**src/rtl/seq_alu_pkg.sv**
```systemverilog
`default_nettype none
// ---------------------------------------------------------------------------
// seq_alu_pkg : shared opcodes, FSM state type and scan-length helper
// Revision    : 1.0
// ---------------------------------------------------------------------------
package seq_alu_pkg;

  localparam logic [2:0] C_OP_SUB    = 3'b000;
  localparam logic [2:0] C_OP_NAND   = 3'b001;
  localparam logic [2:0] C_OP_LONES  = 3'b010;
  localparam logic [2:0] C_OP_OH2BIN = 3'b011;

  typedef enum logic [1:0] {
    ST_IDLE = 2'd0,
    ST_EXEC = 2'd1,
    ST_SCAN = 2'd2,
    ST_DONE = 2'd3
  } state_e;

  function automatic int scan_len(input int width);
    return 2 * width;
  endfunction

endpackage
`default_nettype wire

```
**src/rtl/seq_alu_scan.sv**
```systemverilog
`default_nettype none
// ---------------------------------------------------------------------------
// seq_alu_scan : bit-serial scanner over {b,a}, MSB first; leading-ones count
//                plus lowest-set-bit index with multi-hot/empty tracking
// Revision     : 1.0
// ---------------------------------------------------------------------------
module seq_alu_scan
  import seq_alu_pkg::*;
#(
  parameter int WIDTH = 4,
  parameter int CW    = $clog2(2 * WIDTH + 1)
) (
  input  logic             i_clk,
  input  logic             i_rst,
  input  logic             i_start,
  input  logic             i_en,
  input  logic [WIDTH-1:0] i_a,
  input  logic [WIDTH-1:0] i_b,
  output logic             o_last,
  output logic [CW-1:0]    o_lones,
  output logic [CW-1:0]    o_index,
  output logic             o_seen,
  output logic             o_multi
);

  localparam int            SL     = scan_len(WIDTH);
  localparam logic [CW-1:0] C_LAST = CW'(SL - 1);

  logic [SL-1:0] vec_q, vec_d;
  logic [CW-1:0] cnt_q, cnt_d;
  logic [CW-1:0] lones_q, lones_d;
  logic [CW-1:0] index_q, index_d;
  logic          run_q, run_d;
  logic          seen_q, seen_d;
  logic          multi_q, multi_d;
  logic          w_bit;

  assign w_bit = vec_q[SL-1];

  always_comb begin
    vec_d   = vec_q;
    cnt_d   = cnt_q;
    lones_d = lones_q;
    index_d = index_q;
    run_d   = run_q;
    seen_d  = seen_q;
    multi_d = multi_q;
    if (i_start) begin
      vec_d   = {i_b, i_a};
      cnt_d   = '0;
      lones_d = '0;
      index_d = '0;
      run_d   = 1'b1;
      seen_d  = 1'b0;
      multi_d = 1'b0;
    end else if (i_en) begin
      vec_d = vec_q << 1;
      cnt_d = cnt_q + CW'(1);
      run_d = run_q & w_bit;
      if (run_q && w_bit) lones_d = lones_q + CW'(1);
      // Scanning from the MSB, the last set bit seen is the lowest one.
      if (w_bit) begin
        index_d = C_LAST - cnt_q;
        multi_d = multi_q | seen_q;
        seen_d  = 1'b1;
      end
    end
  end

  always_ff @(posedge i_clk or posedge i_rst) begin
    if (i_rst) begin
      vec_q   <= '0;
      cnt_q   <= '0;
      lones_q <= '0;
      index_q <= '0;
      run_q   <= 1'b0;
      seen_q  <= 1'b0;
      multi_q <= 1'b0;
    end else begin
      vec_q   <= vec_d;
      cnt_q   <= cnt_d;
      lones_q <= lones_d;
      index_q <= index_d;
      run_q   <= run_d;
      seen_q  <= seen_d;
      multi_q <= multi_d;
    end
  end

  // Next-state views let the top register the final bit's result directly.
  assign o_last  = (cnt_q == C_LAST);
  assign o_lones = lones_d;
  assign o_index = index_d;
  assign o_seen  = seen_d;
  assign o_multi = multi_d;

endmodule
`default_nettype wire

```
**src/rtl/seq_alu.sv**
```systemverilog
`default_nettype none
// ---------------------------------------------------------------------------
// seq_alu  : sequential ALU with valid/ready handshake; SUB/NAND in one cycle,
//            LONES/OH2BIN via a 2*WIDTH-cycle bit-serial scan
// Revision : 1.0
// ---------------------------------------------------------------------------
module seq_alu
  import seq_alu_pkg::*;
#(
  parameter int WIDTH = 4
) (
  input  logic             i_clk,
  input  logic             i_rst,
  input  logic             i_valid,
  output logic             o_ready,
  input  logic [2:0]       i_op,
  input  logic [WIDTH-1:0] i_a,
  input  logic [WIDTH-1:0] i_b,
  output logic             o_valid,
  input  logic             i_ready,
  output logic [WIDTH-1:0] o_y,
  output logic             o_overflow,
  output logic             o_err
);

  localparam int CW = $clog2(scan_len(WIDTH) + 1);

  state_e           state_q, state_d;
  logic [2:0]       op_q, op_d;
  logic [WIDTH-1:0] a_q, a_d;
  logic [WIDTH-1:0] b_q, b_d;
  logic [WIDTH-1:0] y_q, y_d;
  logic             ovf_q, ovf_d;
  logic             err_q, err_d;

  logic                w_accept;
  logic                w_scan_op;
  logic                w_last;
  logic                w_seen;
  logic                w_multi;
  logic [CW-1:0]       w_lones;
  logic [CW-1:0]       w_index;
  logic [WIDTH-1:0]    w_diff;
  logic [CW+WIDTH-1:0] w_lones_ext;
  logic [CW+WIDTH-1:0] w_index_ext;

  assign w_accept    = i_valid && (state_q == ST_IDLE);
  assign w_scan_op   = (i_op == C_OP_LONES) || (i_op == C_OP_OH2BIN);
  assign w_diff      = a_q - b_q;
  assign w_lones_ext = {{WIDTH{1'b0}}, w_lones};
  assign w_index_ext = {{WIDTH{1'b0}}, w_index};

  seq_alu_scan #(
    .WIDTH (WIDTH),
    .CW    (CW)
  ) u_scan (
    .i_clk   (i_clk),
    .i_rst   (i_rst),
    .i_start (w_accept && w_scan_op),
    .i_en    (state_q == ST_SCAN),
    .i_a     (i_a),
    .i_b     (i_b),
    .o_last  (w_last),
    .o_lones (w_lones),
    .o_index (w_index),
    .o_seen  (w_seen),
    .o_multi (w_multi)
  );

  always_comb begin
    state_d = state_q;
    case (state_q)
      ST_IDLE: if (i_valid) state_d = w_scan_op ? ST_SCAN : ST_EXEC;
      ST_EXEC: state_d = ST_DONE;
      ST_SCAN: if (w_last) state_d = ST_DONE;
      ST_DONE: if (i_ready) state_d = ST_IDLE;
      default: state_d = ST_IDLE;
    endcase
  end

  always_comb begin
    op_d  = op_q;
    a_d   = a_q;
    b_d   = b_q;
    y_d   = y_q;
    ovf_d = ovf_q;
    err_d = err_q;
    if (w_accept) begin
      op_d = i_op;
      a_d  = i_a;
      b_d  = i_b;
    end
    if (state_q == ST_EXEC) begin
      case (op_q)
        C_OP_SUB: begin
          y_d   = w_diff;
          ovf_d = (a_q[WIDTH-1] != b_q[WIDTH-1]) && (w_diff[WIDTH-1] != a_q[WIDTH-1]);
          err_d = 1'b0;
        end
        C_OP_NAND: begin
          y_d   = ~(a_q & b_q);
          ovf_d = 1'b0;
          err_d = 1'b0;
        end
        default: begin
          y_d   = '0;
          ovf_d = 1'b0;
          err_d = 1'b1;
        end
      endcase
    end else if ((state_q == ST_SCAN) && w_last) begin
      if (op_q == C_OP_LONES) begin
        y_d   = w_lones_ext[WIDTH-1:0];
        ovf_d = |(w_lones_ext >> WIDTH);
        err_d = 1'b0;
      end else if (!w_seen) begin
        y_d   = '0;
        ovf_d = 1'b0;
        err_d = 1'b1;
      end else begin
        y_d   = w_index_ext[WIDTH-1:0];
        ovf_d = |(w_index_ext >> WIDTH);
        err_d = w_multi;
      end
    end
  end

  always_ff @(posedge i_clk or posedge i_rst) begin
    if (i_rst) begin
      state_q <= ST_IDLE;
      op_q    <= '0;
      a_q     <= '0;
      b_q     <= '0;
      y_q     <= '0;
      ovf_q   <= 1'b0;
      err_q   <= 1'b0;
    end else begin
      state_q <= state_d;
      op_q    <= op_d;
      a_q     <= a_d;
      b_q     <= b_d;
      y_q     <= y_d;
      ovf_q   <= ovf_d;
      err_q   <= err_d;
    end
  end

  assign o_ready    = (state_q == ST_IDLE);
  assign o_valid    = (state_q == ST_DONE);
  assign o_y        = y_q;
  assign o_overflow = ovf_q;
  assign o_err      = err_q;

endmodule
`default_nettype wire

```
**config.mk**
```make
export PLATFORM = ihp-sg13g2
export DESIGN_NAME = seq_alu
export DESIGN_NICKNAME = d
export VERILOG_FILES = /design/src/rtl/seq_alu_pkg.sv /design/src/rtl/seq_alu_scan.sv /design/src/rtl/seq_alu.sv
export SDC_FILE = /design/constraint.sdc
export NUM_CORES = 1
export LEC_CHECK = 0
export BUFFER_PORTS_ARGS = -buffer_cell sg13g2_buf_2
export CAP_MARGIN = 10
export CORE_UTILIZATION = 31
export DETAILED_ROUTE_END_ITERATION = 16
export PLACE_DENSITY = 0.45
export SETUP_SLACK_MARGIN = 0.02
export SYNTH_ARGS = -nofsm -noshare
export SYNTH_HDL_FRONTEND = slang
export SYNTH_SLANG_ARGS = --single-unit
```
**constraint.sdc**
```tcl
create_clock -name i_clk -period 1.2 [get_ports i_clk]
set_input_delay 0.12 -clock i_clk [delete_from_list [all_inputs] [get_ports i_clk]]
set_output_delay 0.12 -clock i_clk [all_outputs]
set_load 0.005 [all_outputs]
```
======== After elaboration in Yosys (flattened, before gate mapping) ========
Cells that the tools add are included.
operators by class
  add/subtract/negate cells ............... 4
  eq/ne operators ......................... 13
  muxes and demuxes ....................... 36
  bitwise operators ....................... 4
  reductions and logical operators ........ 12
operators with widths
  kind                   count
  $mux W4                12
  $mux W1                16
  $mux W8                2
  $eq A3 B2 Y1 const B   3
  $add A4 B1 Y4 const B  2
  $mux W2                4
  $pmux W2 S4            1
  $pmux W4 S2            1
  $logic_and A1 B1 Y1    5
  $and A4 B4 Y4          1
  $eq A2 B2 Y1 const B   2
  $eq A4 B3 Y1 const B   1
  $ne A2 B2 Y1 const B   2
  $not A4 Y4             1
  $reduce_bool A2 Y1     2
  $sub A3 B4 Y4 const A  1
  $sub A4 B4 Y4          1
  $eq A3 B1 Y1 const B   1
  $logic_not A3 Y1       1
  $reduce_and A3 Y1      1
  $eq A2 B1 Y1 const B   1
  $logic_not A2 Y1       1
  $ne A1 B1 Y1           2
  $ne A2 B1 Y1 const B   1
  4 further kinds        4
word-level totals
  register bits after elaboration ......... 42
  input port bits ......................... 15

======== Longest topological paths before layout ========
Gate-level depths: netlist of the first run.
  word-level depth ........................ 8
  depth in mapped cells ................... 8

======== Modules after synthesis ========
A second synthesis of the first run with hierarchy kept.
unflattened totals
  cells, all modules ...................... 270
  area, all modules ....................... 4,314.6 um^2
by module, submodules not included
  module        instances  cells an instance  area an instance (um^2)  sequential area each (um^2)
  seq_alu       1          162                2,418.5                  930.8
  seq_alu_scan  1          108                1,896.0                  1,126.7

======== Least setup slack after synthesis of the first run ========
Ideal clock, no wire load.
  path kind ............................... reg-to-reg
  start ................................... reg state_q[1]
  end ..................................... reg y_q[3] (netlist: o_y[3])
  arrival time ............................ 924 ps
  data required time ...................... 1,075 ps
  path slack .............................. 151 ps
  stages on the path, launching flop included .. 8
  path buffers ............................ 2
  cells stage by stage .................... dfrbpq_1 -> buf_16 -> nand3b_1 -> buf_4 -> nor4_1 -> xor2_1 -> a221oi_1 -> o21ai_1
on the way
  cells in the longest elaborated chain, start to end .. 8
  elaborated cells on any way between the ends .. 17
ends and longest elaborated chain
  what                                line                text
  start: declaration                  seq_alu.sv:28       state_e state_q, state_d;
  start signal: assignment            seq_alu.sv:138      state_q <= state_d;
  $logic_not A2 Y1                    seq_alu.sv:47       assign w_accept = i_valid && (state_q == ST_IDLE);
  $logic_and A1 B1 Y1                 seq_alu.sv:47
  $logic_and A1 B1 Y1                 seq_alu.sv:59       .i_start (w_accept && w_scan_op),
  $mux W4 or $mux W1 (tied branches)  seq_alu_scan.sv:48  if (i_start) begin
  $mux W4                             seq_alu.sv:116      end else if (!w_seen) begin
  $mux W4                             seq_alu.sv:112      if (op_q == C_OP_LONES) begin
  $mux W4                             seq_alu.sv:111      end else if ((state_q == ST_SCAN) && w_last) begin
  $mux W4                             seq_alu.sv:93       if (state_q == ST_EXEC) begin
  end signal: assignment              seq_alu.sv:142      y_q <= y_d;
  end: declaration                    seq_alu.sv:32       logic [WIDTH-1:0] y_q, y_d;
Parallel ways exist; a longest one is shown, timed or not. The select of a mux whose other input is x is not followed.
A chain may end at the register's enable or synchronous reset.

======== Worst setup path in the final report of the first run ========
  start ................................... reg state_q[1]
  end ..................................... reg y_q[1] (netlist: o_y[1])
The elaborated chain is that of the path after synthesis.

==> results.ini, run 1 <==
[synth]
yosysTopAreaCell=dfrbpq_1
syn_inst=229
synthesis.nets=244
synth_comb_area_leader=simple AND/OR/NAND/NOR gates
yosys_warnings=1
yosysTopAreaCellShare_pct=51.0
netlist_area_mm2=0.00404
synth_compound_area_share_pct=8.09
synthMuxAreaShare_pct=8.59
yosys.area_share.simple_pct=24.4
synth-seq-cells=42
ys_seq_area_share_pct=51.0
ys_types=36
synth_xor_area_share_pct=2.88
synth_top_cells_by_area=dfrbpq_1, mux2_1, nand2_1
avgSynthCellArea_um2=17.6

[clocking]
cts_tree=built
cts_hold_buf=0
clock-root-buffer=buf_4
numCtsBuffers=9
ctsResizeCount=0
cts.htree.levels=3
clkTransAtPathRegs_ns=0.04
postCtsSetupBuffers=0
insertion_delay_ns=0.23
cts.sinks=42
clockBufferDepth=2

[timing]
rsz0062_at_grt=no
tightest_slew_ns=0.274
final.setup.tns_ns=0
fmax_mhz=909
report.final.slew_viol_count=0
slew_headroom_pct=89.1
hold_violations=0
setup_ws_ns=0.0997
whs_ns=0.0512
drv_fanout=0
period_share_pct=91.7
setup_viol=0
period_minus_slack_ns=1.10
skew_ns=0.00714

[critical_path]
cpMostUsedCell=nand4_1
cp_num_buf_inv=2
crit_path_cell_trace=buf_4 > nor2b_2 > nand4_1 > buf_1 > or3_1 > nand4_1 > a221oi_1
crit_type=reg -> reg
r2r_cells=7
required_ns=1.30
r2r_start=state_q[1]
critPathTopFamily=simple AND/OR/NAND/NOR gates
worstSetupEndpointType=flip-flop
cpMaxStageDelayCell=dfrbpq_1
r2r-end=o_y[1]
critical_path_depth=7
critical_path.max_fanout=8
worstSetupStartpointType=flip-flop
startpoint=state_q[1]
slowest_delay_ns=0.21
cp.arrival_ns=1.20
crit_end=o_y[1]
ff2ff_setup_slack_ns=0.1

[pwr]
peakVddDrop_mv=9.75
clock_power_share_pct=11.8
p_switching_w=0.00146
p_sw_share_pct=27.5
power.density_mw_per_mm2=1160
p_leak_nw=511
intPower_w=0.00384
combPwrFrac_pct=32.3
seqPwrFrac_pct=55.9
finalPower_w=0.00529

[drt]
wl_mm=7.50
ant_nets=0
post_drt_wl_per_cell_um=25.9
drt-initial-drc-count=76
dr.pass1.iters=4
drc=0
viasPerCell=5.97
vias=1730

[floorplanning]
tap_cells=0
coreArea_mm2=0.0125
ios=23
dieHeight_um=149
die_w_um=149
row_count=29
start_util_pct=32.4
dieArea_mm2=0.0222

[global_route]
gr-total-overflow=0
grtUsageTotal_pct=5.07
antenna_found_initial=0
grt_pass1_wl_mm=12.1
grt_start_max_net_pins=9
grt_pass1_vias=1935

[final_layout]
fin_nets=301
area_growth_pct=12.8
drive_above_1_share_pct=19.3
diodes=0
fin_cells=290

[placed_design]
gp_congestion=0.457
portBuffers=22
dpl_worst_slack_ns=0.0695
dp_hpwl_mm=5.91
placed_cells=275

[worst_hold_path]
hp-class=in -> reg

[run_status]
status=finished clean

[run]
drv_cap=0

power groups by stage:
stage	Clock [W]	Sequential, W	Combinational [W]
2_1_floorplan	0	0.00294	0.00127
4_1_cts	0.000653	0.00297	0.00170
3_5_place_dp	0	0.00300	0.00169
5_1_grt	0.000715	0.00302	0.00193
6_report	0.000622	0.00296	0.00171
3_3_place_gp	0	0.00300	0.00170
per-layer routing:
| metal | up-vias | wire, um | GRT usage [%] |
|---|---|---|---|
| Metal1 | 939 | - | - |
| Metal3 | 17 | 3690 | 9.04 |
| Metal2 | 774 | 3730 | 11.5 |
| Metal4 | 0 | 85 | 0 |
| Metal5 | - | 0 | 0 |
layout make-up:
| class | instances | area, um^2 |
|---|---|---|
| fill | 823 | 7920 |
| sequential | 42 | 2060 |
| multi-input combinational | 168 | 1790 |
| timing repair buffer | 55 | 486 |
| clock buffer | 9 | 131 |
| inverter | 10 | 54.4 |
| clock inverter | 6 | 32.7 |
state kept, by name (all words and copies together), names as in the netlist, 3 cells and up:
name	count
op_q	3
a_q	4
b_q	4
u_scan.index_q	4
o_y	4
u_scan.cnt_q	4
u_scan.vec_q	8
u_scan.lones_q	4
logic make-up after synthesis:
group           after synthesis
compound gates               32
flops                        42
simple gates                109
xor+xnor                      8
buf+inv                      19
mux                          19
synth_stat cells, drive strengths merged:
cell and n:
or4 1, nand4 4, nor2b 5, nand3b 1
mux2 19, nand3 12, a21oi 10, nor3 5
or3 3, dfrbpq 42, o21ai 10, a221oi 4
nand2 30, or2 8, xnor2 4, buf 9
nor2 19, xor2 4, and2 7, nor4 4
nand2b 9, a22oi 8, and3 1, inv 10
worst min path at each step:
stage,startpoint,end,cells past startpoint
after floorplan,i_ready,state_q[0],1
after global placement,o_overflow,o_overflow,2
after detailed placement,i_ready,state_q[1],2
after CTS,i_ready,state_q[1],2
after global routing,i_ready,state_q[1],2
final,i_ready,state_q[1],2
per-stage QoR:
stage	util, %	area, um^2
after floorplan	-	4040
after global placement	35.0	4360
after detailed placement	35.0	4360
after CTS	36.3	4530
after global routing	36.5	4550
final	36.5	4550
cells in the final DEF (no fill, tap or decap), types with 3 or more instances in the layout:
| cell | synthesis | routed |
|---|---|---|
| a21oi_1 | 10 | 10 |
| a221oi_1 | 4 | 4 |
| a22oi_1 | 8 | 8 |
| and2_1 | 7 | 7 |
| buf_1 | 2 | 21 |
| buf_2 | 3 | 31 |
| buf_4 | 1 | 11 |
| dfrbpq_1 | 42 | 42 |
| inv_1 | 10 | 16 |
| mux2_1 | 18 | 18 |
| nand2_1 | 29 | 29 |
| nand2b_1 | 8 | 8 |
| nand3_1 | 12 | 12 |
| nand4_1 | 4 | 4 |
| nor2_1 | 18 | 18 |
| nor2b_1 | 4 | 3 |
| nor3_1 | 3 | 3 |
| o21ai_1 | 10 | 10 |
| or2_1 | 5 | 5 |
| or2_2 | 3 | 3 |
| or3_1 | 3 | 3 |
| xnor2_1 | 4 | 4 |
| xor2_1 | 4 | 4 |
(Power assumes the default switching activity.)
==> run 2: changes to the inputs <==
==> constraint.sdc (replaced) <==
create_clock -name i_clk -period 1.2 [get_ports i_clk]
set_input_delay 0.18 -clock i_clk [delete_from_list [all_inputs] [get_ports i_clk]]
set_output_delay 0.18 -clock i_clk [all_outputs]
set_load 0.005 [all_outputs]
==> results.ini, run 2 (synthesized netlist as in run 1, its figures left out) <==
[final_layout]
diodes=0  ; unchanged
fin_nets=306  ; +1.7%
largest_reg_flops=8  ; unchanged
multi_input_area_mm2=0.00179  ; -0.20%
register_area_mm2=0.00206  ; unchanged
regMostFlops=u_scan.vec_q
final_cell_mix=dfrbpq_1, nand2_1, buf_1
drive_above_1_share_pct=18.3  ; -1.0 points
area_growth_pct=14.0
final_common_cell=dfrbpq_1
num-fill-cells=815  ; -0.97%

[critical_path]
critical_path.max_fanout=6  ; -2
r2r_start=state_q[1]
ff2ff_setup_slack_ns=0.09  ; about the same
required_ns=1.31  ; about the same
cp.arrival_ns=1.23  ; +0.03 ns
r2r-end=o_err
r2r_cells=6  ; -1
crit_type=reg -> reg
worstSetupStartpointType=flip-flop
worstSetupEndpointType=flip-flop

[timing]
report.final.slew_viol_count=0  ; unchanged
period_minus_slack_ns=1.11  ; +0.0123 ns
setup_viol=0  ; unchanged
period_share_pct=92.7  ; +1.0 points
tightest_slew_ns=0.222  ; -0.0514 ns
slew_headroom_pct=91.1  ; +2.0 points
drv_fanout=0  ; unchanged
fmax_mhz=899  ; -1.1%
hold_violations=0  ; unchanged
rsz0062_at_grt=yes
final.setup.tns_ns=0  ; unchanged
skew_ns=0.00678  ; -0.000359 ns

[floorplanning]
tap_cells=0  ; unchanged
dieHeight_um=149  ; unchanged
dieArea_mm2=0.0222  ; unchanged
start_util_pct=32.4  ; unchanged
ios=23  ; unchanged
coreArea_mm2=0.0125  ; unchanged
die_w_um=149  ; unchanged
row_count=29  ; unchanged

[placed_design]
portBuffers=22  ; unchanged
dp_hpwl_mm=6.09  ; +3.0%
gp_congestion=0.457  ; about the same

[clocking]
cts.sinks=42  ; unchanged
insertion_delay_ns=0.23  ; about the same
numCtsBuffers=9  ; unchanged
cts_hold_buf=0  ; unchanged
postCtsSetupBuffers=0  ; unchanged
cts_tree=built
ctsResizeCount=0  ; unchanged
cts.htree.levels=3  ; unchanged
clock-root-buffer=buf_4
clockBufferDepth=2  ; unchanged
clkTransAtPathRegs_ns=0.04  ; about the same

[drt]
ant_nets=0  ; unchanged
metal4_length_um=20  ; -76%
wl_metal2_mm=3.87  ; +3.7%
post_drt_wl_per_cell_um=25.8  ; -0.33%
wl_metal3_mm=3.72  ; +0.90%
drc=0  ; unchanged
vias=1755  ; +1.4%
drt-initial-drc-count=72  ; -5.3%
wl_mm=7.61  ; +1.4%
dr.pass1.iters=4  ; unchanged
viasPerCell=5.95  ; -0.27%

[global_route]
grt_pass1_wl_mm=12.0  ; -0.89%
antenna_found_initial=0  ; unchanged
grtUsageTotal_pct=5.04  ; -0.027 points
grt_pass1_vias=1895  ; -2.1%
grt_start_max_net_pins=9  ; unchanged
gr-total-overflow=0  ; unchanged

[worst_hold_path]
min_to=state_q[0]
hp-class=in -> reg
hold_depth=2  ; unchanged
hold_start=i_ready

[pwr]
p_leak_nw=510  ; -0.17%
peakVddDrop_mv=17.8  ; +83%
power.density_mw_per_mm2=1150  ; -0.87%
finalPower_w=0.00530  ; +0.19%

[run]
drv_cap=0  ; unchanged

[run_status]
status=finished clean

run 2: cell count changes in the layout (fill, tap and decap cells not counted), sizes merged:
cell  delta
buf      +5
run 2: worst max-delay path: stages (launching register included):
cell and delay [ns]:
dfrbpq_1 0.22, nand3b_1 0.17, buf_1 0.16, xor2_1 0.13
nor3_2 0.11, o21ai_1 0.09, mux2_1 0.11
run 2: cell type report:
cell class / instances / share of cell area (%)
sequential: 42 / 44.7
clock buffer: 9 / 2.84
timing repair buffer: 60 / 11.7
clock inverter: 6 / 0.710
inverter: 10 / 1.18
multi-input combinational: 168 / 38.8
run 2: worst max-delay path by stage:
stage	endpoint	depth (start not counted)	start
floorplan	a_q[0]	1	i_rst
global placement	o_err	6	state_q[0]
detailed placement	o_err	6	state_q[1]
CTS	o_err	6	state_q[0]
global route	o_y[3]	5	state_q[1]
finish	o_err	6	state_q[1]
run 2: per-layer routing:
layer | track usage [%] | up-vias | share of wire [%]
Metal1 | - | 958 | -
Metal2 | 11.3 | 793 | 51
Metal3 | 9.11 | 4 | 49
Metal4 | 0 | 0 | 0.26
Metal5 | 0 | - | 0
run 2: per-stage QoR:
stage               std cells  util (%)  hold WS [ns]  cell area (um^2)  setup slack [ns]
finish                    295      36.9        0.0958              4600            0.0874
global route              295      36.9        0.0792              4600            0.0137
CTS                       295      36.7        0.0836              4580            0.0312
detailed placement        280      35.4         0.278              4410            0.0394
global placement          280      35.4         0.278              4410            0.0481
floorplan                 229         -         0.253              4040            0.0800
run 2: report_power, final:
part	switching [W]	internal, W
Clock	0.000332	0.000291
Sequential	0.000280	0.00270
Combinational	0.000853	0.000851
==> run 3: changes to the inputs <==
--- a/config.mk
+++ b/config.mk
@@ -7,9 +7,11 @@
 export LEC_CHECK = 0
 export BUFFER_PORTS_ARGS = -buffer_cell sg13g2_buf_2
 export CAP_MARGIN = 10
+export CELL_PAD_IN_SITES_DETAIL_PLACEMENT = 1
+export CELL_PAD_IN_SITES_GLOBAL_PLACEMENT = 1
 export CORE_UTILIZATION = 31
 export DETAILED_ROUTE_END_ITERATION = 16
-export PLACE_DENSITY = 0.45
+export PLACE_DENSITY = 0.53
 export SETUP_SLACK_MARGIN = 0.02
 export SYNTH_ARGS = -nofsm -noshare
 export SYNTH_HDL_FRONTEND = slang
==> results.ini, run 3 (synthesized netlist as in run 1, its figures left out) <==
[run_status]
status=finished clean

[drt]
dr.pass1.iters=4  ; unchanged
vias=1776  ; +1.2%
wl_mm=8.07  ; +6.1%
drt-initial-drc-count=78  ; +8.3%
viasPerCell=6.00  ; +0.85%
post_drt_wl_per_cell_um=27.3  ; +5.8%
drc=0  ; unchanged
ant_nets=0  ; unchanged

[run]
drv_cap=0  ; unchanged

[placed_design]
placed_cells=275  ; -1.8%
place_area_mm2=0.00438  ; -0.78%
portBuffers=22  ; unchanged
dp_hpwl_mm=6.25  ; +2.6%
gp_congestion=0.455  ; -0.46%
dpl_worst_slack_ns=-0.0197  ; -0.0591 ns

[timing]
hold_violations=0  ; unchanged
slew_headroom_pct=91.4  ; +0.23 points
setup_ws_ns=0.109  ; +0.0216 ns
drv_fanout=0  ; unchanged
report.final.slew_viol_count=0  ; unchanged
period_minus_slack_ns=1.09  ; -0.0216 ns
setup_viol=0  ; unchanged
tightest_slew_ns=0.216  ; -0.00579 ns
fmax_mhz=917  ; +2.0%
period_share_pct=90.9  ; -1.8 points
skew_ns=0.00462  ; -0.00216 ns
rsz0062_at_grt=no

[clocking]
cts.htree.levels=3  ; unchanged
cts.sinks=42  ; unchanged
numCtsBuffers=9  ; unchanged
clock-root-buffer=buf_4
clkTransAtPathRegs_ns=0.05  ; about the same
cts_tree=built
clockBufferDepth=2  ; unchanged
insertion_delay_ns=0.23  ; about the same
cts_hold_buf=0  ; unchanged

[pwr]
p_leak_nw=486  ; -4.7%
peakVddDrop_mv=9.18  ; -48%
power.density_mw_per_mm2=1150  ; about the same

[worst_hold_path]
hold_depth=2  ; unchanged
min_to=state_q[1]
hp-class=in -> reg
hold_start=i_ready

[critical_path]
worstSetupStartpointType=flip-flop
r2r-end=o_y[2]
r2r_start=state_q[0]
cp.arrival_ns=1.20  ; -0.03 ns
r2r_cells=7  ; +1
critical_path.max_fanout=6  ; unchanged
crit_type=reg -> reg
worstSetupEndpointType=flip-flop
ff2ff_setup_slack_ns=0.11  ; +0.02 ns
required_ns=1.31  ; about the same

[global_route]
grt_start_max_net_pins=9  ; unchanged
grtUsageTotal_pct=5.35  ; +0.31 points
grt_pass1_wl_mm=13.0  ; +8.4%
gr-total-overflow=0  ; unchanged
antenna_found_initial=0  ; unchanged
grt_pass1_vias=2031  ; +7.2%

[floorplanning]
row_count=29  ; unchanged
dieArea_mm2=0.0222  ; unchanged
die_w_um=149  ; unchanged
dieHeight_um=149  ; unchanged
coreArea_mm2=0.0125  ; unchanged
start_util_pct=32.4  ; unchanged
ios=23  ; unchanged
tap_cells=0  ; unchanged

[final_layout]
register_area_mm2=0.00206  ; +0.18%
num-fill-cells=887  ; +8.8%
regMostFlops=u_scan.vec_q
fin_nets=307  ; +0.33%
drive_above_1_share_pct=20.3  ; +2.0 points
design_area_mm2=0.00465  ; +1.1%
multi_input_area_mm2=0.00182  ; +1.8%
largest_reg_flops=8  ; unchanged
fin_cells=296  ; +0.34%
diodes=0  ; unchanged
area_growth_pct=15.2
final_common_cell=dfrbpq_1
final_cell_mix=dfrbpq_1, nand2_1, buf_1

-- run 3: what timing repair did --
item / CTS / global route
endpoints found under the setup margin: 2 / 13
gates resized for setup: 2 / 9
pin swaps: 0 / 7
endpoints found under the hold margin: 0 / 0
setup buffers: 0 / 6
-- run 3: layout make-up --
cell class / count / share of cell area (%)
Timing Repair Buffer: 61 / 11.9
Inverter: 10 / 1.17
Clock buffer: 9 / 2.81
Sequential cell: 42 / 44.3
Multi-Input combinational cell: 168 / 39.1
Clock inverter: 6 / 0.703
-- run 3: where the power goes --
group / switching, W / internal (W) / total (W)
Sequential: 0.000271 / 0.00270 / 0.00297
Combinational: 0.000888 / 0.000863 / 0.00175
Clock: 0.000347 / 0.000291 / 0.000639
Total: 0.00151 / 0.00385 / 0.00536
-- run 3: critical path: stages (launching register included) --
cell and delay (ns):
dfrbpq_1 0.19, nand3b_1 0.09, buf_1 0.15, buf_1 0.13, nor2b_1 0.16, nor3_2 0.06, a22oi_1 0.08, nand3_1 0.11
-- run 3: worst max-delay path by stage --
stage | slack, ns | endpoint | cells past startpoint | start
after CTS | 0.03 | o_y[3] | 6 | state_q[0]
final | 0.11 | o_y[2] | 7 | state_q[0]
after detailed placement | -0.02 | o_y[3] | 6 | u_scan.vec_q[7]
after global routing | 0.02 | o_y[3] | 6 | state_q[0]
after floorplan | 0.08 | a_q[0] | 1 | i_rst
after global placement | 0.03 | o_y[3] | 6 | u_scan.vec_q[7]
-- run 3: stage by stage --
step,utilization [%],power (W),hold WS [ns],TNS (ns)
detailed placement,35.1,0.00469,0.283,-0.0197
global placement,35.1,0.00468,0.275,0
CTS,36.6,0.00535,0.0836,0
floorplan,-,0.00421,0.253,0
global route,37.3,0.00574,0.0832,0
finish,37.3,0.00536,0.0963,0
-- run 3: routing by layer --
metal   up-vias  track usage (%)  wire, um
Metal1      952                -         -
Metal2      812             13.1      4210
Metal3       12             8.79      3800
Metal4        0                0        65
Metal5        -                0         0
